`config.mk`:
```
export PLATFORM = asap7
export DESIGN_NAME = udp_tx_scheduler
export DESIGN_NICKNAME = d
export VERILOG_FILES = /design/src/rtl/udp_tx_pkg.sv /design/src/rtl/udp_tx_scheduler_rr_arbiter.sv /design/src/rtl/udp_tx_scheduler.sv
export SDC_FILE = /design/constraint.sdc
export NUM_CORES = 1
export LEC_CHECK = 0
export BUFFER_PORTS_ARGS = -buffer_cell BUFx2_ASAP7_75t_R
export CAP_MARGIN = 10
export CORE_ASPECT_RATIO = 0.8
export CORE_MARGIN = 1
export CORE_UTILIZATION = 53
export CORNER = TC
export CTS_CLUSTER_SIZE = 10
export DETAILED_ROUTE_END_ITERATION = 6
export GPL_TIMING_DRIVEN = 0
export PLACE_DENSITY_LB_ADDON = 0.3
export SETUP_SLACK_MARGIN = 30.0
export SLEW_MARGIN = 20
export SYNTH_ARGS = -nofsm -noshare
export SYNTH_HDL_FRONTEND = slang
export SYNTH_SLANG_ARGS = --single-unit
```
`constraint.sdc`:
```
# times in ps, capacitances in fF
create_clock -name clk -period 840 [get_ports clk]
set_input_delay 126 -clock clk [delete_from_list [all_inputs] [get_ports clk]]
set_output_delay 126 -clock clk [all_outputs]
set_load 5 [all_outputs]
```
`src/rtl/udp_tx_pkg.sv`:
```
// Shared definitions for the UDP transmit scheduler: FSM encoding,
// protocol header sizes and the IP total-length helper.
package udp_tx_pkg;

    typedef enum logic [2:0] {
        ST_IDLE  = 3'd0,
        ST_CHECK = 3'd1,
        ST_LOAD  = 3'd2,
        ST_START = 3'd3,
        ST_BUSY  = 3'd4,
        ST_GAP   = 3'd5
    } state_t;

    localparam int IP_HDR_LEN      = 20;
    localparam int UDP_HDR_LEN     = 8;
    localparam int DEF_MAX_PAYLOAD = 1472;

    // IP total length covers the IP header, the UDP header and the payload.
    function automatic logic [15:0] ip_total_len(input logic [15:0] udp_len);
        return udp_len + 16'(IP_HDR_LEN + UDP_HDR_LEN);
    endfunction

endpackage

```
`src/rtl/udp_tx_scheduler_rr_arbiter.sv`:
```
// Combinational round-robin arbiter: picks the first requester at or after
// the pointer, wrapping around. Also used by the receive-side dispatcher.
module rr_arbiter #(
    parameter int NUM_CH = 4
) (
    input  logic [NUM_CH-1:0]         req_i,
    input  logic [$clog2(NUM_CH)-1:0] ptr_i,
    output logic [NUM_CH-1:0]         grant_o,
    output logic [$clog2(NUM_CH)-1:0] idx_o,
    output logic                      valid_o
);

    localparam int IDX_W = $clog2(NUM_CH);

    int               pos;
    logic [IDX_W-1:0] pos_idx;

    // Scan the channels starting at the pointer; the first requester wins.
    always_comb begin
        grant_o = '0;
        idx_o   = '0;
        valid_o = 1'b0;
        pos     = 0;
        pos_idx = '0;
        for (int k = 0; k < NUM_CH; k++) begin
            pos = int'(ptr_i) + k;
            if (pos >= NUM_CH) begin
                pos = pos - NUM_CH;
            end
            pos_idx = IDX_W'(pos);
            if (!valid_o && req_i[pos_idx]) begin
                valid_o          = 1'b1;
                grant_o[pos_idx] = 1'b1;
                idx_o            = pos_idx;
            end
        end
    end

endmodule

```
`src/rtl/udp_tx_scheduler.sv`:
```
// Round-robin scheduler sharing one UDP/IP/MAC frame transmitter between
// NUM_CH payload sources. Validates the length, latches the frame header
// parameters, starts the transmitter, routes payload reads to the owner
// and enforces the inter-frame gap. A watchdog flags a hung transmitter.
module udp_tx_scheduler
    import udp_tx_pkg::*;
#(
    parameter int          NUM_CH      = 4,
    parameter int          IFG_CYCLES  = 12,
    parameter int          MAX_PAYLOAD = DEF_MAX_PAYLOAD,
    parameter int          TIMEOUT     = 4096,
    parameter logic [15:0] ID_INIT     = 16'h0000
) (
    input  logic                 clk,
    input  logic                 rst,
    input  logic [NUM_CH-1:0]    ch_req,
    input  logic [16*NUM_CH-1:0] ch_len,
    input  logic [16*NUM_CH-1:0] ch_src_port,
    input  logic [16*NUM_CH-1:0] ch_dst_port,
    input  logic [16*NUM_CH-1:0] ch_data_chksum,
    input  logic [32*NUM_CH-1:0] ch_data,
    output logic [NUM_CH-1:0]    ch_data_rd,
    output logic [NUM_CH-1:0]    ch_grant,
    output logic [NUM_CH-1:0]    ch_done,
    output logic                 ch_err,
    output logic                 tx_start,
    output logic [15:0]          tx_udp_data_length,
    output logic [15:0]          tx_udp_src_port,
    output logic [15:0]          tx_udp_dst_port,
    output logic [15:0]          tx_udp_data_chksum,
    output logic [15:0]          tx_ip_total_len,
    output logic [15:0]          tx_ip_id,
    output logic [31:0]          tx_data_in,
    input  logic                 tx_data_in_rd,
    input  logic                 tx_eop,
    output logic                 busy,
    output logic                 timeout_err
);

    localparam int IDX_W = $clog2(NUM_CH);
    localparam int WD_W  = $clog2(TIMEOUT + 1);
    localparam int GAP_W = (IFG_CYCLES > 1) ? $clog2(IFG_CYCLES) : 1;

    // Watchdog fires on the TIMEOUT-th BUSY clock without tx_eop and then
    // saturates so the counter never wraps into a second event.
    localparam logic [WD_W-1:0]  WD_LAST  = WD_W'(TIMEOUT - 1);
    localparam logic [WD_W-1:0]  WD_MAX   = WD_W'(TIMEOUT);
    // A zero gap still spends one cycle in GAP.
    localparam logic [GAP_W-1:0] GAP_LAST = GAP_W'((IFG_CYCLES > 1) ? IFG_CYCLES - 1 : 0);

    state_t              state_q, state_d;
    logic [IDX_W-1:0]    win_q, win_d;
    logic [NUM_CH-1:0]   win_oh_q, win_oh_d;
    logic [IDX_W-1:0]    rr_q, rr_d;
    logic [NUM_CH-1:0]   grant_q, grant_d;
    logic [15:0]         len_q, len_d;
    logic [15:0]         src_q, src_d;
    logic [15:0]         dst_q, dst_d;
    logic [15:0]         csum_q, csum_d;
    logic [15:0]         total_q, total_d;
    logic [15:0]         id_q, id_d;
    logic [WD_W-1:0]     wd_q, wd_d;
    logic [GAP_W-1:0]    gap_q, gap_d;
    logic                tmo_q, tmo_d;

    logic [NUM_CH-1:0]   arb_grant;
    logic [IDX_W-1:0]    arb_idx;
    logic                arb_valid;

    logic [15:0]         sel_len;
    logic [15:0]         sel_src;
    logic [15:0]         sel_dst;
    logic [15:0]         sel_csum;
    logic [31:0]         sel_data;
    logic                too_long;
    logic [IDX_W-1:0]    win_next;

    rr_arbiter #(
        .NUM_CH (NUM_CH)
    ) u_arb (
        .req_i   (ch_req),
        .ptr_i   (rr_q),
        .grant_o (arb_grant),
        .idx_o   (arb_idx),
        .valid_o (arb_valid)
    );

    // Per-channel fields of the current winner.
    assign sel_len  = ch_len[16*int'(win_q) +: 16];
    assign sel_src  = ch_src_port[16*int'(win_q) +: 16];
    assign sel_dst  = ch_dst_port[16*int'(win_q) +: 16];
    assign sel_csum = ch_data_chksum[16*int'(win_q) +: 16];
    assign sel_data = ch_data[32*int'(win_q) +: 32];

    assign too_long = {16'd0, sel_len} > 32'(MAX_PAYLOAD);
    assign win_next = (int'(win_q) == NUM_CH - 1) ? '0 : win_q + 1'b1;

    // State and datapath registers; reset returns everything to idle values.
    always_ff @(posedge clk) begin
        if (rst) begin
            state_q  <= ST_IDLE;
            win_q    <= '0;
            win_oh_q <= '0;
            rr_q     <= '0;
            grant_q  <= '0;
            len_q    <= '0;
            src_q    <= '0;
            dst_q    <= '0;
            csum_q   <= '0;
            total_q  <= '0;
            id_q     <= ID_INIT;
            wd_q     <= '0;
            gap_q    <= '0;
            tmo_q    <= 1'b0;
        end else begin
            state_q  <= state_d;
            win_q    <= win_d;
            win_oh_q <= win_oh_d;
            rr_q     <= rr_d;
            grant_q  <= grant_d;
            len_q    <= len_d;
            src_q    <= src_d;
            dst_q    <= dst_d;
            csum_q   <= csum_d;
            total_q  <= total_d;
            id_q     <= id_d;
            wd_q     <= wd_d;
            gap_q    <= gap_d;
            tmo_q    <= tmo_d;
        end
    end

    // Frame sequencing: next state, register updates and per-cycle strobes.
    always_comb begin
        state_d    = state_q;
        win_d      = win_q;
        win_oh_d   = win_oh_q;
        rr_d       = rr_q;
        grant_d    = grant_q;
        len_d      = len_q;
        src_d      = src_q;
        dst_d      = dst_q;
        csum_d     = csum_q;
        total_d    = total_q;
        id_d       = id_q;
        wd_d       = wd_q;
        gap_d      = gap_q;
        tmo_d      = tmo_q;
        ch_done    = '0;
        ch_err     = 1'b0;
        tx_start   = 1'b0;
        ch_data_rd = '0;

        case (state_q)
            ST_IDLE: begin
                if (arb_valid) begin
                    win_d    = arb_idx;
                    win_oh_d = arb_grant;
                    state_d  = ST_CHECK;
                end
            end

            ST_CHECK: begin
                if (too_long) begin
                    // Oversized frame: tell the source and move on without
                    // ever touching the transmitter.
                    ch_done = win_oh_q;
                    ch_err  = 1'b1;
                    rr_d    = win_next;
                    gap_d   = '0;
                    state_d = ST_GAP;
                end else begin
                    len_d   = sel_len;
                    src_d   = sel_src;
                    dst_d   = sel_dst;
                    csum_d  = sel_csum;
                    total_d = ip_total_len(sel_len);
                    grant_d = win_oh_q;
                    state_d = ST_LOAD;
                end
            end

            // Parameters settle for a full cycle before the start pulse.
            ST_LOAD: begin
                state_d = ST_START;
            end

            ST_START: begin
                tx_start = 1'b1;
                wd_d     = '0;
                state_d  = ST_BUSY;
            end

            ST_BUSY: begin
                ch_data_rd = tx_data_in_rd ? win_oh_q : '0;
                if (tx_eop) begin
                    ch_done = win_oh_q;
                    grant_d = '0;
                    id_d    = id_q + 16'd1;
                    rr_d    = win_next;
                    gap_d   = '0;
                    state_d = ST_GAP;
                end else begin
                    // The transmitter cannot be aborted; only flag the hang.
                    if (wd_q == WD_LAST) begin
                        tmo_d = 1'b1;
                    end
                    if (wd_q != WD_MAX) begin
                        wd_d = wd_q + 1'b1;
                    end
                end
            end

            ST_GAP: begin
                if (gap_q == GAP_LAST) begin
                    state_d = ST_IDLE;
                end else begin
                    gap_d = gap_q + 1'b1;
                end
            end

            default: begin
                state_d = ST_IDLE;
            end
        endcase
    end

    assign ch_grant           = grant_q;
    assign tx_udp_data_length = len_q;
    assign tx_udp_src_port    = src_q;
    assign tx_udp_dst_port    = dst_q;
    assign tx_udp_data_chksum = csum_q;
    assign tx_ip_total_len    = total_q;
    assign tx_ip_id           = id_q;
    assign tx_data_in         = (grant_q != '0) ? sel_data : 32'd0;
    assign busy               = (state_q != ST_IDLE);
    assign timeout_err        = tmo_q;

endmodule

```
==> flow_summary.rst, run 1 <==
.. list-table::
   :header-rows: 1

   * - Metric
     - Value
   * - Areal power density over the cells
     - 4090 nW/um^2
   * - Root Driver
     - BUFx4_ASAP7_75t_R
   * - Instance count along the most critical hold path
     - 1
   * - Worst max-slew margin expressed relative to the limit
     - 75.0%
   * - Half-perimeter wire length after detailed placement
     - 4.08 mm
   * - Global routing usage summed across all routing layers
     - 16.9%
   * - Final hold viol count
     - 0
   * - Via-to-Cell Ratio
     - 7.21
   * - DRT antenna net count
     - 0
   * - Placeable Area
     - 260 um^2
   * - Clock tree from TritonCTS
     - built
   * - Final count of negative-setup-slack endpoints
     - 0
   * - Commonest non-fill, non-tap cell in the layout
     - BUFx2_ASAP7_75t_R
   * - Initial drt markers
     - 337
   * - Largest net degree at the start of global routing
     - 17
   * - Synthesized netlist cell count
     - 1321
   * - H-tree levels
     - 4
   * - Result of the run
     - finished clean
   * - Most used flip-flop cell after synthesis
     - DFFHQNx1_ASAP7_75t_R
   * - Crit start category
     - register
   * - Worst Reg2Reg Path Length in Cells
     - 10
   * - Area growth from synthesis to layout
     - 34.5%
   * - Share of the synthesized area in the top cell type
     - 26.2%
   * - Cell area after synthesis
     - 142 um^2
   * - Minimum setup slack among reg-to-reg paths
     - 413 ps
   * - Number of diodes added for antenna fixing
     - 0
   * - Commonest cells after routing, fill and taps aside
     - BUFx2_ASAP7_75t_R, INVx1_ASAP7_75t_R, OA211x2_ASAP7_75t_R
   * - CTS clock-pin slew for the worst setup and hold paths
     - 17 ps
   * - Die outline area
     - 337 um^2
   * - Source of the worst register-to-register timing path
     - win_q[0]$_SDFFE_PP0P_
   * - Endpoint required time on the critical path
     - 714 ps
   * - Largest fanout of any net on the critical path
     - 10
   * - Period utilization
     - 72.6%
   * - Worst Path Arrival
     - 484 ps
   * - Distinct cells, synth
     - 35
   * - Number of placed instances, taps included
     - 1959
   * - Router iterations before antenna repair
     - 4
   * - Via count of the first global-routing pass
     - 13.3k
   * - Tmin final
     - 610 ps
   * - Number of buffers inserted for hold repair after clock tree synthesis
     - 0
   * - Crit. End Element
     - output pin
   * - Arithmetic-cell share of the synthesized area counting full adders, half adders and majority gates
     - 0%
   * - Compound-gate portion of the synthesized area
     - 34.1%
   * - Skew-Pair Late Insertion Delay
     - 85 ps
   * - Number of clock buffers inserted by TritonCTS
     - 17
   * - Worst min-delay path class
     - reg2reg
   * - Ys Warns
     - 1
   * - Initial core utilization
     - 54.4%
   * - Residual DRC count
     - 0
   * - Routed wire length
     - 4.85 mm
   * - Routed wire per std cell
     - 2.44 um
   * - Placer congestion estimate
     - 0.637
   * - Worst voltage drop across the vdd grid
     - 1.68 mV
   * - Die Width
     - 20.3 um
   * - Top cells by area, synth
     - DFFHQNx1_ASAP7_75t_R, OA211x2_ASAP7_75t_R, NAND2x1_ASAP7_75t_R
   * - Gr ovfl total
     - 0
   * - First-pass GRT wire length
     - 7.13 mm
   * - Fraction of layout instances using a drive strength above 1
     - 56.0%
   * - Layout Nets
     - 2264
   * - Final clock skew
     - 6.60 ps
   * - Max Fclk
     - 1640 MHz
   * - Worst Max-Slew Pin Slew
     - 79.9 ps
   * - Area share of xor/xnor cells in the synthesized design
     - 1.71%
   * - Proportion of synthesized chip area in sequential cells
     - 26.2%
   * - Critical path class
     - reg2out
   * - Cell leakage power
     - 183 nW
   * - Max-capacitance violation count
     - 0
   * - Number of primary I/O pins
     - 536
   * - Combinational family with the most area after synthesis
     - compound AO/OA/AOI/OAI gates
   * - Port-buffer cells
     - 532
   * - Vias
     - 14.4k
   * - Max Buffers Root-to-Sink
     - 2
   * - Quantity of gates resized following cts
     - 0
   * - Non-Filler Instances
     - 1991
   * - Number of flip-flops and latches in the synthesized netlist
     - 127
   * - Terminus of the critical flop-to-flop path
     - tx_udp_src_port[2]$_SDFFE_PP0P_
   * - Setup TNS
     - 0 ps
   * - Final number of max-transition violations
     - 0
   * - Crit path launch
     - win_q[0]$_SDFFE_PP0P_
   * - Share of synthesized cell area in and, or, nand and nor gates
     - 24.8%
   * - Placement row count
     - 53
   * - Mapped Nets
     - 1713
   * - Library cell with the largest summed area after synthesis
     - DFFHQNx1_ASAP7_75t_R
   * - Share of async-settable or async-resettable flops after synthesis
     - 0%
   * - # clock sinks
     - 127
   * - Setup repair after global routing missed its margin
     - no
   * - Post-synthesis average cell area
     - 0.107 um^2
   * - Number of buffers inserted to repair setup after CTS
     - 0
   * - Min-Delay Endpoint
     - timeout_err$_SDFFE_PP0P_
   * - Startpoint of the worst hold path
     - timeout_err$_SDFFE_PP0P_
   * - Die height
     - 16.6 um
how the worst max path moves through the flow:
stage	end	slack, ps	depth (start not counted)
finish	ch_done[3]	230	10
global route	ch_done[0]	208	10
CTS	ch_done[2]	230	10
detailed placement	ch_done[2]	303	9
global placement	ch_done[2]	303	9
floorplan	ch_done[0]	343	8
routing by layer:
metal | vias to the layer above | wire length, um | track usage (%)
M6 | 4 | 2 | 0
M7 | - | 4 | 0
M4 | 374 | 895 | 10.5
M3 | 1372 | 2080 | 31.3
M5 | 6 | 416 | 8.63
M2 | 7086 | 1450 | 33.5
M1 | 5517 | - | -
kinds of logic after synthesis:
family	count (synthesis)
AOI/OAI and AO/OA	431
xor gates and xnor gates	15
buffers and inverters	355
DFF	127
and+or+nand+nor	393
critical path, stage by stage (launching register included):
cell and delay (ps):
DFFHQNx1_ASAP7_75t_R 69, INVx1_ASAP7_75t_R 25, BUFx2_ASAP7_75t_R 36, OA211x2_ASAP7_75t_R 44, AO21x1_ASAP7_75t_R 39, NAND3x1_ASAP7_75t_R 33
AO32x1_ASAP7_75t_R 33, BUFx2_ASAP7_75t_R 30, NOR2x1_ASAP7_75t_R 38, NOR2x1_ASAP7_75t_R 17, BUFx2_ASAP7_75t_R 30
area by class of cell:
class | instances | area (um^2)
buffer | 105 | 7.81
clock buffer | 20 | 4.36
timing repair buffer | 532 | 38.8
multi-input combinational | 839 | 85.8
inverter | 250 | 10.9
fill | 1467 | 70.1
clock inverter | 12 | 2.57
tap | 106 | 3.09
sequential | 127 | 37.0
registers in the layout, indices dropped and copies added (netlist names):
register and cells:
ch_grant 4, gap_q 4, rr_q 2, state_q 3, timeout_err 1, tx_ip_id 16
tx_ip_total_len 14, tx_udp_data_chksum 16, tx_udp_data_length 16, tx_udp_dst_port 16, tx_udp_src_port 16, wd_q 13
win_oh_q 4, win_q 2
power by group:
part           internal [W]  switching [W]  leakage, nW
sequential         0.000193     0.00000609         27.8
clock              0.000119      0.0000892         8.25
combinational      0.000184       0.000189          146
cell usage after synthesis (all sizes together), types with 24 or more instances:
| master | count |
|---|---|
| BUF | 105 |
| AOI21 | 24 |
| INV | 250 |
| AND2 | 77 |
| AND3 | 27 |
| OR3 | 32 |
| OA211 | 216 |
| DFFHQN | 127 |
| NAND2 | 146 |
| AO21 | 95 |
| OAI21 | 57 |
| OR2 | 53 |
| NOR2 | 32 |
stage by stage:
step	setup slack [ps]	instance area, um^2	total power, W	util, %	hold WS (ps)
3_5_place_dp	303	183	0.000573	70.4	54.4
6_report	230	190	0.000779	73.1	53.3
3_3_place_gp	303	183	0.000571	70.4	53.7
5_1_grt	208	190	0.000800	73.1	55.3
4_1_cts	230	190	0.000777	73.1	54.4
2_1_floorplan	343	142	0.000499	-	52.1
(Power assumes the default switching activity.)
==> run 2: changes to the inputs <==
- ABC_AREA: default -> 1
- CORE_UTILIZATION: 53 -> 45
- clock period: 840 -> 520 ps (I/O delays scaled with it)
==> flow_summary.rst, run 2 <==
.. list-table::
   :header-rows: 1

   * - Metric
     - Value
   * - Result of the run
     - finished clean (unchanged)
   * - Cell leakage power
     - 181 nW (was 183 nW)
   * - Worst path depth
     - 12 (was 10)
   * - Pwr Total
     - 0.00163 W (was 0.000779 W)
   * - Period utilization
     - 93.5%
   * - Max-capacitance violation count
     - 0 (unchanged)
   * - Worst Max-Slew Pin Slew
     - 126 ps (was 79.9 ps)
   * - Minimum setup slack among reg-to-reg paths
     - 100 ps (was 413 ps)
   * - Half-perimeter wire length after detailed placement
     - 4.08 mm (about the same)
   * - Crit path launch
     - win_q[1]$_SDFFE_PP0P_ (was win_q[0]$_SDFFE_PP0P_)
   * - Number of placed instances, taps included
     - 1896 (was 1959)
   * - Reg area
     - 37.0 um^2 (unchanged)
   * - Worst Path Arrival
     - 408 ps (was 484 ps)
   * - H-tree levels
     - 4 (unchanged)
   * - Area growth from synthesis to layout
     - 36.5% (was 34.5%)
   * - Final clock skew
     - 6.81 ps (was 6.60 ps)
   * - Routed wire per std cell
     - 2.50 um (was 2.44 um)
   * - Buffering stage count on the worst path with inverters included
     - 5 (was 4)
   * - Terminus of the critical flop-to-flop path
     - tx_udp_data_length[10]$_SDFFE_PP0P_ (was tx_udp_src_port[2]$_SDFFE_PP0P_)
   * - Root Driver
     - BUFx4_ASAP7_75t_R (unchanged)
   * - Placer congestion estimate
     - 0.701 (was 0.637)
   * - Largest delay contributor family on the critical path
     - buffers and inverters (unchanged)
   * - Number of primary I/O pins
     - 536 (unchanged)
   * - Die outline area
     - 397 um^2 (was 337 um^2)
   * - Final number of max-transition violations
     - 0 (unchanged)
   * - Setup TNS
     - 0 ps (unchanged)
   * - Area used by multi-input combinational logic
     - 92.0 um^2 (was 85.8 um^2)
   * - Critical path destination
     - ch_done[3] (unchanged)
   * - Skew-Pair Late Insertion Delay
     - 87 ps (was 85 ps)
   * - Areal power density over the cells
     - 8260 nW/um^2 (was 4090 nW/um^2)
   * - First-pass GRT wire length
     - 7.06 mm (was 7.13 mm)
   * - Placeable Area
     - 318 um^2 (was 260 um^2)
   * - Max Fclk
     - 2060 MHz
   * - Proportion of power drawn by combinational gates
     - 59.5% (was 47.8%)
   * - CTS clock-pin slew for the worst setup and hold paths
     - 17 ps (about the same)
   * - Final hold viol count
     - 0 (unchanged)
   * - Worst min-delay path class
     - in2reg (was reg2reg)
   * - Cell area after synthesis
     - 144 um^2 (was 142 um^2)
   * - Number of diodes added for antenna fixing
     - 0 (unchanged)
   * - Final count of negative-setup-slack endpoints
     - 0 (unchanged)
   * - Layout Nets
     - 2221 (was 2264)
   * - Max Buffers Root-to-Sink
     - 2 (unchanged)
   * - Port-buffer cells
     - 534 (was 532)
   * - Crit. End Element
     - output pin (unchanged)
   * - Initial core utilization
     - 45.3% (was 54.4%)
   * - Global routing usage summed across all routing layers
     - 14.3% (was 16.9%)
   * - Library cell with the largest summed area after synthesis
     - DFFHQNx1_ASAP7_75t_R (unchanged)
   * - Switching power
     - 0.000700 W (was 0.000284 W)
   * - Distinct cells, synth
     - 34 (was 35)
   * - Commonest cells in the synthesized netlist
     - NOR2x1_ASAP7_75t_R, OAI21x1_ASAP7_75t_R, INVx1_ASAP7_75t_R (was INVx1_ASAP7_75t_R, OA211x2_ASAP7_75t_R, NAND2x1_ASAP7_75t_R)
   * - Most used flip-flop cell after synthesis
     - DFFHQNx1_ASAP7_75t_R (unchanged)
   * - Via-to-Cell Ratio
     - 7.16 (was 7.21)
   * - CP max-delay cell
     - DFFHQNx1_ASAP7_75t_R (unchanged)
   * - Share of the synthesized area in the top cell type
     - 25.7% (was 26.2%)
   * - DRT antenna net count
     - 0 (unchanged)
   * - Die height
     - 18.0 um (was 16.6 um)
   * - Slowest Stage Delay on Critical Path
     - 55 ps (was 69 ps)
   * - Worst voltage drop across the vdd grid
     - 2.65 mV (was 1.68 mV)
   * - Non-Filler Instances
     - 1960 (was 1991)
   * - Fraction of layout instances using a drive strength above 1
     - 44.7% (was 56.0%)
   * - Worst Reg2Reg Path Length in Cells
     - 14 (was 10)
   * - Endpoint required time on the critical path
     - 442 ps (was 714 ps)
   * - Largest fanout of any net on the critical path
     - 5 (was 10)
   * - Clock tree from TritonCTS
     - built (unchanged)
   * - # clock sinks
     - 127 (unchanged)
   * - Fillers
     - 1797 (was 1467)
   * - CP cell instances
     - BUFx6f, INVx6, BUFx4, OAI21x1, OAI22x1, NAND2x1, NOR3x1, INVx1, OAI21x1, AOI21x1, NOR2x1, BUFx3 (was INVx1, BUFx2, OA211x2, AO21x1, NAND3x1, AO32x1, BUFx2, NOR2x1, NOR2x1, BUFx2)
   * - Internal Power
     - 0.000925 W (was 0.000495 W)
   * - Tmin final
     - 486 ps
   * - Number of clock buffers inserted by TritonCTS
     - 17 (unchanged)
   * - Clock Power Share
     - 19.9% (was 26.7%)
   * - Critical path class
     - reg2out (unchanged)
   * - Ys Warns
     - 1 (unchanged)
   * - Residual DRC count
     - 0 (unchanged)
   * - Routed wire length
     - 4.90 mm (was 4.85 mm)
   * - Crit start category
     - register (unchanged)
   * - Proportion of synthesized chip area in sequential cells
     - 25.7% (was 26.2%)
   * - Switching power share of the total
     - 43.1% (was 36.5%)
   * - Number of buffers inserted for hold repair after clock tree synthesis
     - 0 (unchanged)
   * - Final WS setup
     - 33.8 ps (was 230 ps)
   * - Share of async-settable or async-resettable flops after synthesis
     - 0% (unchanged)
   * - Part of the total power dissipated in sequential elements
     - 20.6% (was 25.5%)
   * - Worst max-slew margin expressed relative to the limit
     - 60.7% (was 75.0%)
   * - Post-synthesis average cell area
     - 0.116 um^2 (was 0.107 um^2)
   * - Commonest cells after routing, fill and taps aside
     - BUFx2_ASAP7_75t_R, NOR2x1_ASAP7_75t_R, OAI21x1_ASAP7_75t_R (was BUFx2_ASAP7_75t_R, INVx1_ASAP7_75t_R, OA211x2_ASAP7_75t_R)
   * - Largest net degree at the start of global routing
     - 17 (unchanged)
   * - Leading cell type by number of instances after synthesis
     - NOR2x1_ASAP7_75t_R (was INVx1_ASAP7_75t_R)
   * - Setup repair after global routing missed its margin
     - yes (was no)
   * - Mapped Nets
     - 1636 (was 1713)
   * - Number of flip-flops and latches in the synthesized netlist
     - 127 (unchanged)
   * - Router iterations before antenna repair
     - 4 (unchanged)
   * - Worst slack at placement
     - 80.9 ps (was 303 ps)
   * - Initial drt markers
     - 271 (was 337)
   * - Synthesized netlist cell count
     - 1244 (was 1321)
   * - Placement row count
     - 59 (was 53)
   * - Vias
     - 14.0k (was 14.4k)
   * - Most frequent cell on the critical path
     - OAI21x1_ASAP7_75t_R (was BUFx2_ASAP7_75t_R)
   * - Via count of the first global-routing pass
     - 13.0k (was 13.3k)
   * - Commonest non-fill, non-tap cell in the layout
     - BUFx2_ASAP7_75t_R (unchanged)
   * - Die Width
     - 22.0 um (was 20.3 um)
   * - Source of the worst register-to-register timing path
     - win_q[1]$_SDFFE_PP0P_ (was win_q[0]$_SDFFE_PP0P_)
   * - Top cells by area, synth
     - DFFHQNx1_ASAP7_75t_R, OAI21x1_ASAP7_75t_R, NOR2x1_ASAP7_75t_R (was DFFHQNx1_ASAP7_75t_R, OA211x2_ASAP7_75t_R, NAND2x1_ASAP7_75t_R)
   * - Gr ovfl total
     - 0 (unchanged)
## run 2: logic make-up (layout without fill, tap and decap cells)
logic type,count (synthesis),in the layout,synth area share (%)
AOI/OAI and AO/OA,482,482,39.5
xor gates and xnor gates,7,7,0.778
buffers and inverters,254,852,10.8
DFF,127,127,25.7
and+or+nand+nor,374,374,23.2
## run 2: final cells by class
type                    count  share of cell area (%)
multi-input cells         863                    46.7
repair buffers            565                    21.3
flip-flops and latches    127                    18.8
plain buffers              96                    4.72
inverters                 158                    3.61
clock buffers              21                    2.20
well taps                 118                    1.75
clock inverters            11                   0.874
repair inverters            1                  0.0444
## run 2: worst min path at each step
stage	from	to	slack, ps	depth (start not counted)
floorplan	timeout_err$_SDFFE_PP0P_	timeout_err$_SDFFE_PP0P_	52	1
global placement	timeout_err$_SDFFE_PP0P_	timeout_err$_SDFFE_PP0P_	54	1
detailed placement	timeout_err$_SDFFE_PP0P_	timeout_err$_SDFFE_PP0P_	54	1
CTS	rst	tx_ip_id[9]$_SDFFE_PP0P_	28	3
global route	rst	tx_ip_id[9]$_SDFFE_PP0P_	25	3
finish	rst	win_q[0]$_SDFFE_PP0P_	30	3
## run 2: repair_timing
action,CTS,global route
setup endpoints to repair,37,37
gates resized for setup,12,23
pin swaps,11,13
cloned,1,3
endpoints found under the hold margin,0,0
setup buffers,11,17
## run 2: per-layer routing
metal	wire [um]	track usage, %	part of all wire [%]
M2	1690	31.6	34
M3	2010	24.7	41
M4	798	7.67	16
M5	410	6.96	8.4
M6	0	0	0
M7	0	0	0
## run 2: through the flow
| step | area (um^2) | utilization (%) | hold WS (ps) |
|---|---|---|---|
| after floorplan | 144 | - | 52.2 |
| after global placement | 187 | 58.6 | 53.9 |
| after detailed placement | 187 | 58.6 | 54.2 |
| after CTS | 194 | 61.0 | 27.6 |
| after global routing | 197 | 61.9 | 25.0 |
| final | 197 | 61.9 | 30.3 |
## run 2: worst min-delay path, cell delays in order
cell                delay [ps]
BUFx2_ASAP7_75t_R           23
AO21x1_ASAP7_75t_R          20
NOR2x1_ASAP7_75t_R           9
## run 2: power groups by stage
| stage | Combinational, W | Clock (W) | Sequential (W) |
|---|---|---|---|
| floorplan | 0.000736 | 0 | 0.000343 |
| global placement | 0.000890 | 0 | 0.000344 |
| detailed placement | 0.000895 | 0 | 0.000344 |
| CTS | 0.000920 | 0.000325 | 0.000335 |
| global route | 0.00100 | 0.000335 | 0.000335 |
| finish | 0.000967 | 0.000323 | 0.000335 |
==> run 3: changes to the inputs <==
- SYNTH_HIERARCHICAL: default -> 1
- SYNTH_MINIMUM_KEEP_SIZE: default -> 0
==> flow_summary.rst, run 3 <==
.. list-table::
   :header-rows: 1

   * - Metric
     - Value
   * - Root Driver
     - BUFx4_ASAP7_75t_R (unchanged)
   * - Switching power share of the total
     - 44.3% (was 43.1%)
   * - Placement row count
     - 60 (was 59)
   * - Result of the run
     - finished clean (unchanged)
   * - Skew-Pair Late Insertion Delay
     - 84 ps (was 87 ps)
   * - Final count of negative-setup-slack endpoints
     - 0 (unchanged)
   * - Worst Path Arrival
     - 393 ps (was 408 ps)
   * - Minimum setup slack among reg-to-reg paths
     - 126 ps (was 100 ps)
   * - Crit start category
     - register (unchanged)
   * - Largest fanout of any net on the critical path
     - 10 (was 5)
   * - CTS clock-pin slew for the worst setup and hold paths
     - 15 ps (was 17 ps)
   * - Tmin final
     - 471 ps (was 486 ps)
   * - Cell leakage power
     - 188 nW (was 181 nW)
   * - Final hold viol count
     - 0 (unchanged)
   * - Worst hold margin
     - 36.4 ps (was 30.3 ps)
   * - Routed wire per std cell
     - 2.42 um (was 2.50 um)
   * - Crit. End Element
     - output pin (unchanged)
   * - Initial core utilization
     - 45.5% (was 45.3%)
   * - Instance count along the most critical hold path
     - 3 (unchanged)
   * - Residual DRC count
     - 0 (unchanged)
   * - Max Fclk
     - 2130 MHz (was 2060 MHz)
   * - Setup repair after global routing missed its margin
     - no (was yes)
   * - Routed wl M4
     - 782 um (was 798 um)
   * - Gr ovfl total
     - 0 (unchanged)
   * - Number of buffers inserted for hold repair after clock tree synthesis
     - 0 (unchanged)
   * - Die height
     - 18.3 um (was 18.0 um)
   * - Min-Delay Endpoint
     - state_q[0]$_SDFFE_PP0P_ (was win_q[0]$_SDFFE_PP0P_)
   * - Via-to-Cell Ratio
     - 7.15 (was 7.16)
   * - Library cell with the largest summed area after synthesis
     - DFFHQNx1_ASAP7_75t_R (unchanged)
   * - Clock Power Share
     - 20.3% (was 19.9%)
   * - Ys Warns
     - 33 (was 1)
   * - Area growth from synthesis to layout
     - 34.7% (was 36.5%)
   * - H-tree levels
     - 4 (unchanged)
   * - Number of primary I/O pins
     - 536 (unchanged)
   * - Layout Nets
     - 2270 (was 2221)
   * - Placeable Area
     - 330 um^2 (was 318 um^2)
   * - Final clock skew
     - 5.95 ps (was 6.81 ps)
   * - Leading cell type by number of instances after synthesis
     - INVx1_ASAP7_75t_R (was NOR2x1_ASAP7_75t_R)
   * - Die outline area
     - 411 um^2 (was 397 um^2)
   * - First-pass GRT wire length
     - 7.24 mm (was 7.06 mm)
   * - Via count of the first global-routing pass
     - 13.5k (was 13.0k)
   * - Router iterations before antenna repair
     - 4 (unchanged)
   * - Worst Reg2Reg Path Length in Cells
     - 17 (was 14)
   * - Half-perimeter wire length after detailed placement
     - 4.08 mm (about the same)
   * - Port-buffer cells
     - 534 (unchanged)
   * - Share of the synthesized area in the top cell type
     - 24.7% (was 25.7%)
   * - Initial drt markers
     - 266 (was 271)
   * - Routed wire length
     - 4.86 mm (was 4.90 mm)
   * - Synthesized netlist cell count
     - 1299 (was 1244)
   * - Top cells by area, synth
     - DFFHQNx1_ASAP7_75t_R, OAI21x1_ASAP7_75t_R, AOI21x1_ASAP7_75t_R (was DFFHQNx1_ASAP7_75t_R, OAI21x1_ASAP7_75t_R, NOR2x1_ASAP7_75t_R)
   * - M3 WL
     - 2.05 mm (was 2.01 mm)
   * - Max Buffers Root-to-Sink
     - 2 (unchanged)
   * - Proportion of synthesized chip area in sequential cells
     - 24.7% (was 25.7%)
   * - Largest net degree at the start of global routing
     - 17 (unchanged)
   * - Worst min-delay path class
     - in2reg (unchanged)
   * - Worst Max-Slew Pin Slew
     - 91.7 ps (was 126 ps)
   * - Startpoint of the worst hold path
     - rst (unchanged)
   * - Proportion of power drawn by combinational gates
     - 59.7% (was 59.5%)
   * - DRT antenna net count
     - 0 (unchanged)
   * - Placer congestion estimate
     - 0.653 (was 0.701)
   * - Global routing usage summed across all routing layers
     - 13.8% (was 14.3%)
   * - Die Width
     - 22.4 um (was 22.0 um)
   * - Worst max-slew margin expressed relative to the limit
     - 71.3% (was 60.7%)
   * - Switching power
     - 0.000741 W (was 0.000700 W)
   * - Fraction of layout instances using a drive strength above 1
     - 43.9% (was 44.7%)
   * - Post-synthesis average cell area
     - 0.115 um^2 (was 0.116 um^2)
   * - Most used flip-flop cell after synthesis
     - DFFHQNx1_ASAP7_75t_R (unchanged)
   * - Wire length the detailed router placed on M2
     - 1.72 mm (was 1.69 mm)
   * - Critical path class
     - reg2out (unchanged)
   * - Worst voltage drop across the vdd grid
     - 2.95 mV (was 2.65 mV)
   * - Non-Filler Instances
     - 2011 (was 1960)
   * - Share of async-settable or async-resettable flops after synthesis
     - 0% (unchanged)
   * - Cell area after synthesis
     - 150 um^2 (was 144 um^2)
   * - Clock tree from TritonCTS
     - built (unchanged)
   * - Commonest cells after routing, fill and taps aside
     - BUFx2_ASAP7_75t_R, INVx1_ASAP7_75t_R, NOR2x1_ASAP7_75t_R (was BUFx2_ASAP7_75t_R, NOR2x1_ASAP7_75t_R, OAI21x1_ASAP7_75t_R)
   * - Part of the total power dissipated in sequential elements
     - 20.0% (was 20.6%)
   * - Period utilization
     - 90.5% (was 93.5%)
   * - # clock sinks
     - 127 (unchanged)
   * - Number of placed instances, taps included
     - 1953 (was 1896)
   * - Endpoint required time on the critical path
     - 442 ps (about the same)
   * - Terminus of the critical flop-to-flop path
     - tx_udp_dst_port[9]$_SDFFE_PP0P_ (was tx_udp_data_length[10]$_SDFFE_PP0P_)
   * - Vias
     - 14.4k (was 14.0k)
   * - Number of flip-flops and latches in the synthesized netlist
     - 127 (unchanged)
   * - Number of clock buffers inserted by TritonCTS
     - 17 (unchanged)
   * - Final core utilization
     - 61.3% (was 61.9%)
   * - Commonest cells in the synthesized netlist
     - INVx1_ASAP7_75t_R, NOR2x1_ASAP7_75t_R, OAI21x1_ASAP7_75t_R (was NOR2x1_ASAP7_75t_R, OAI21x1_ASAP7_75t_R, INVx1_ASAP7_75t_R)
   * - Number of diodes added for antenna fixing
     - 0 (unchanged)
   * - Max-capacitance violation count
     - 0 (unchanged)
   * - Commonest non-fill, non-tap cell in the layout
     - BUFx2_ASAP7_75t_R (unchanged)
   * - Distinct cells, synth
     - 36 (was 34)
   * - Setup TNS
     - 0 ps (unchanged)
   * - Final number of max-transition violations
     - 0 (unchanged)
   * - Internal Power
     - 0.000934 W (was 0.000925 W)
   * - Areal power density over the cells
     - 8290 nW/um^2 (was 8260 nW/um^2)
   * - Mapped Nets
     - 1691 (was 1636)
   * - Source of the worst register-to-register timing path
     - win_q[0]$_SDFFE_PP0P_ (was win_q[1]$_SDFFE_PP0P_)
-- run 3: power groups by stage --
stage	clock network [W]	registers, W	logic (W)
final	0.000340	0.000335	0.00100
after global routing	0.000351	0.000336	0.00104
after CTS	0.000342	0.000336	0.000965
after detailed placement	0	0.000345	0.000938
after global placement	0	0.000345	0.000933
after floorplan	0	0.000343	0.000772
-- run 3: how the worst max path moves through the flow --
stage,start,endpoint,slack (ps),depth (start not counted)
CTS,win_q[0]$_SDFFE_PP0P_,ch_done[1],29,14
detailed placement,win_q[0]$_SDFFE_PP0P_,ch_done[0],62,13
global placement,win_q[0]$_SDFFE_PP0P_,ch_done[1],62,13
floorplan,win_q[0]$_SDFFE_PP0P_,ch_done[0],112,12
finish,win_q[0]$_SDFFE_PP0P_,ch_done[0],49,14
global route,win_q[0]$_SDFFE_PP0P_,ch_done[2],29,14
-- run 3: layer usage --
| layer | GRT usage [%] | vias up |
|---|---|---|
| M1 | - | 5589 |
| M2 | 29.8 | 7310 |
| M3 | 24.6 | 1187 |
| M4 | 8.40 | 293 |
| M5 | 5.65 | 2 |
| M6 | 0 | 0 |
| M7 | 0 | - |
-- run 3: area by class of cell --
class	instances	area, um^2
Fill cell	1831	128
Tap cell	120	3.50
Inverter	158	7.16
Multi-Input combinational cell	914	97.6
Sequential cell	127	37.0
Clock inverter	10	1.28
Timing Repair Buffer	560	41.3
Buffer	100	9.40
Clock buffer	22	4.72
-- run 3: kinds of logic (layout without fill, tap and decap cells) --
family          after synthesis  in the layout  synth area share, %
xor+xnor                      8              8                0.855
simple gates                374            374                 23.3
compound gates              532            532                 40.8
flops                       127            127                 24.7
buf+inv                     258            850                 10.4
-- run 3: per-stage QoR --
step / area, um^2 / setup slack [ps] / power (W)
finish: 202 / 49.4 / 0.00168
global route: 202 / 29.4 / 0.00173
CTS: 200 / 28.9 / 0.00164
detailed placement: 192 / 61.8 / 0.00128
global placement: 192 / 62.1 / 0.00128
floorplan: 150 / 112 / 0.00112
-- run 3: critical path, stage by stage (launching register included) --
cell and delay, ps:
DFFHQNx1_ASAP7_75t_R 54, BUFx6f_ASAP7_75t_R 25, INVx6_ASAP7_75t_R 13, BUFx12f_ASAP7_75t_R 22, NOR2x1_ASAP7_75t_R 14, NOR2x1_ASAP7_75t_R 16
NOR2x2_ASAP7_75t_R 15, NOR2x1_ASAP7_75t_R 16, INVx2_ASAP7_75t_R 15, NOR2x2_ASAP7_75t_R 14, INVx2_ASAP7_75t_R 9, OAI21x1_ASAP7_75t_R 10
AOI21x1_ASAP7_75t_R 32, NOR2x1_ASAP7_75t_R 18, BUFx3_ASAP7_75t_R 26
-- run 3: what timing repair did --
action | in CTS | in global routing
gates cloned | 0 | 1
gates resized for setup | 11 | 17
setup endpoints to repair | 5 | 5
setup buffers | 13 | 12
pin swaps | 7 | 11
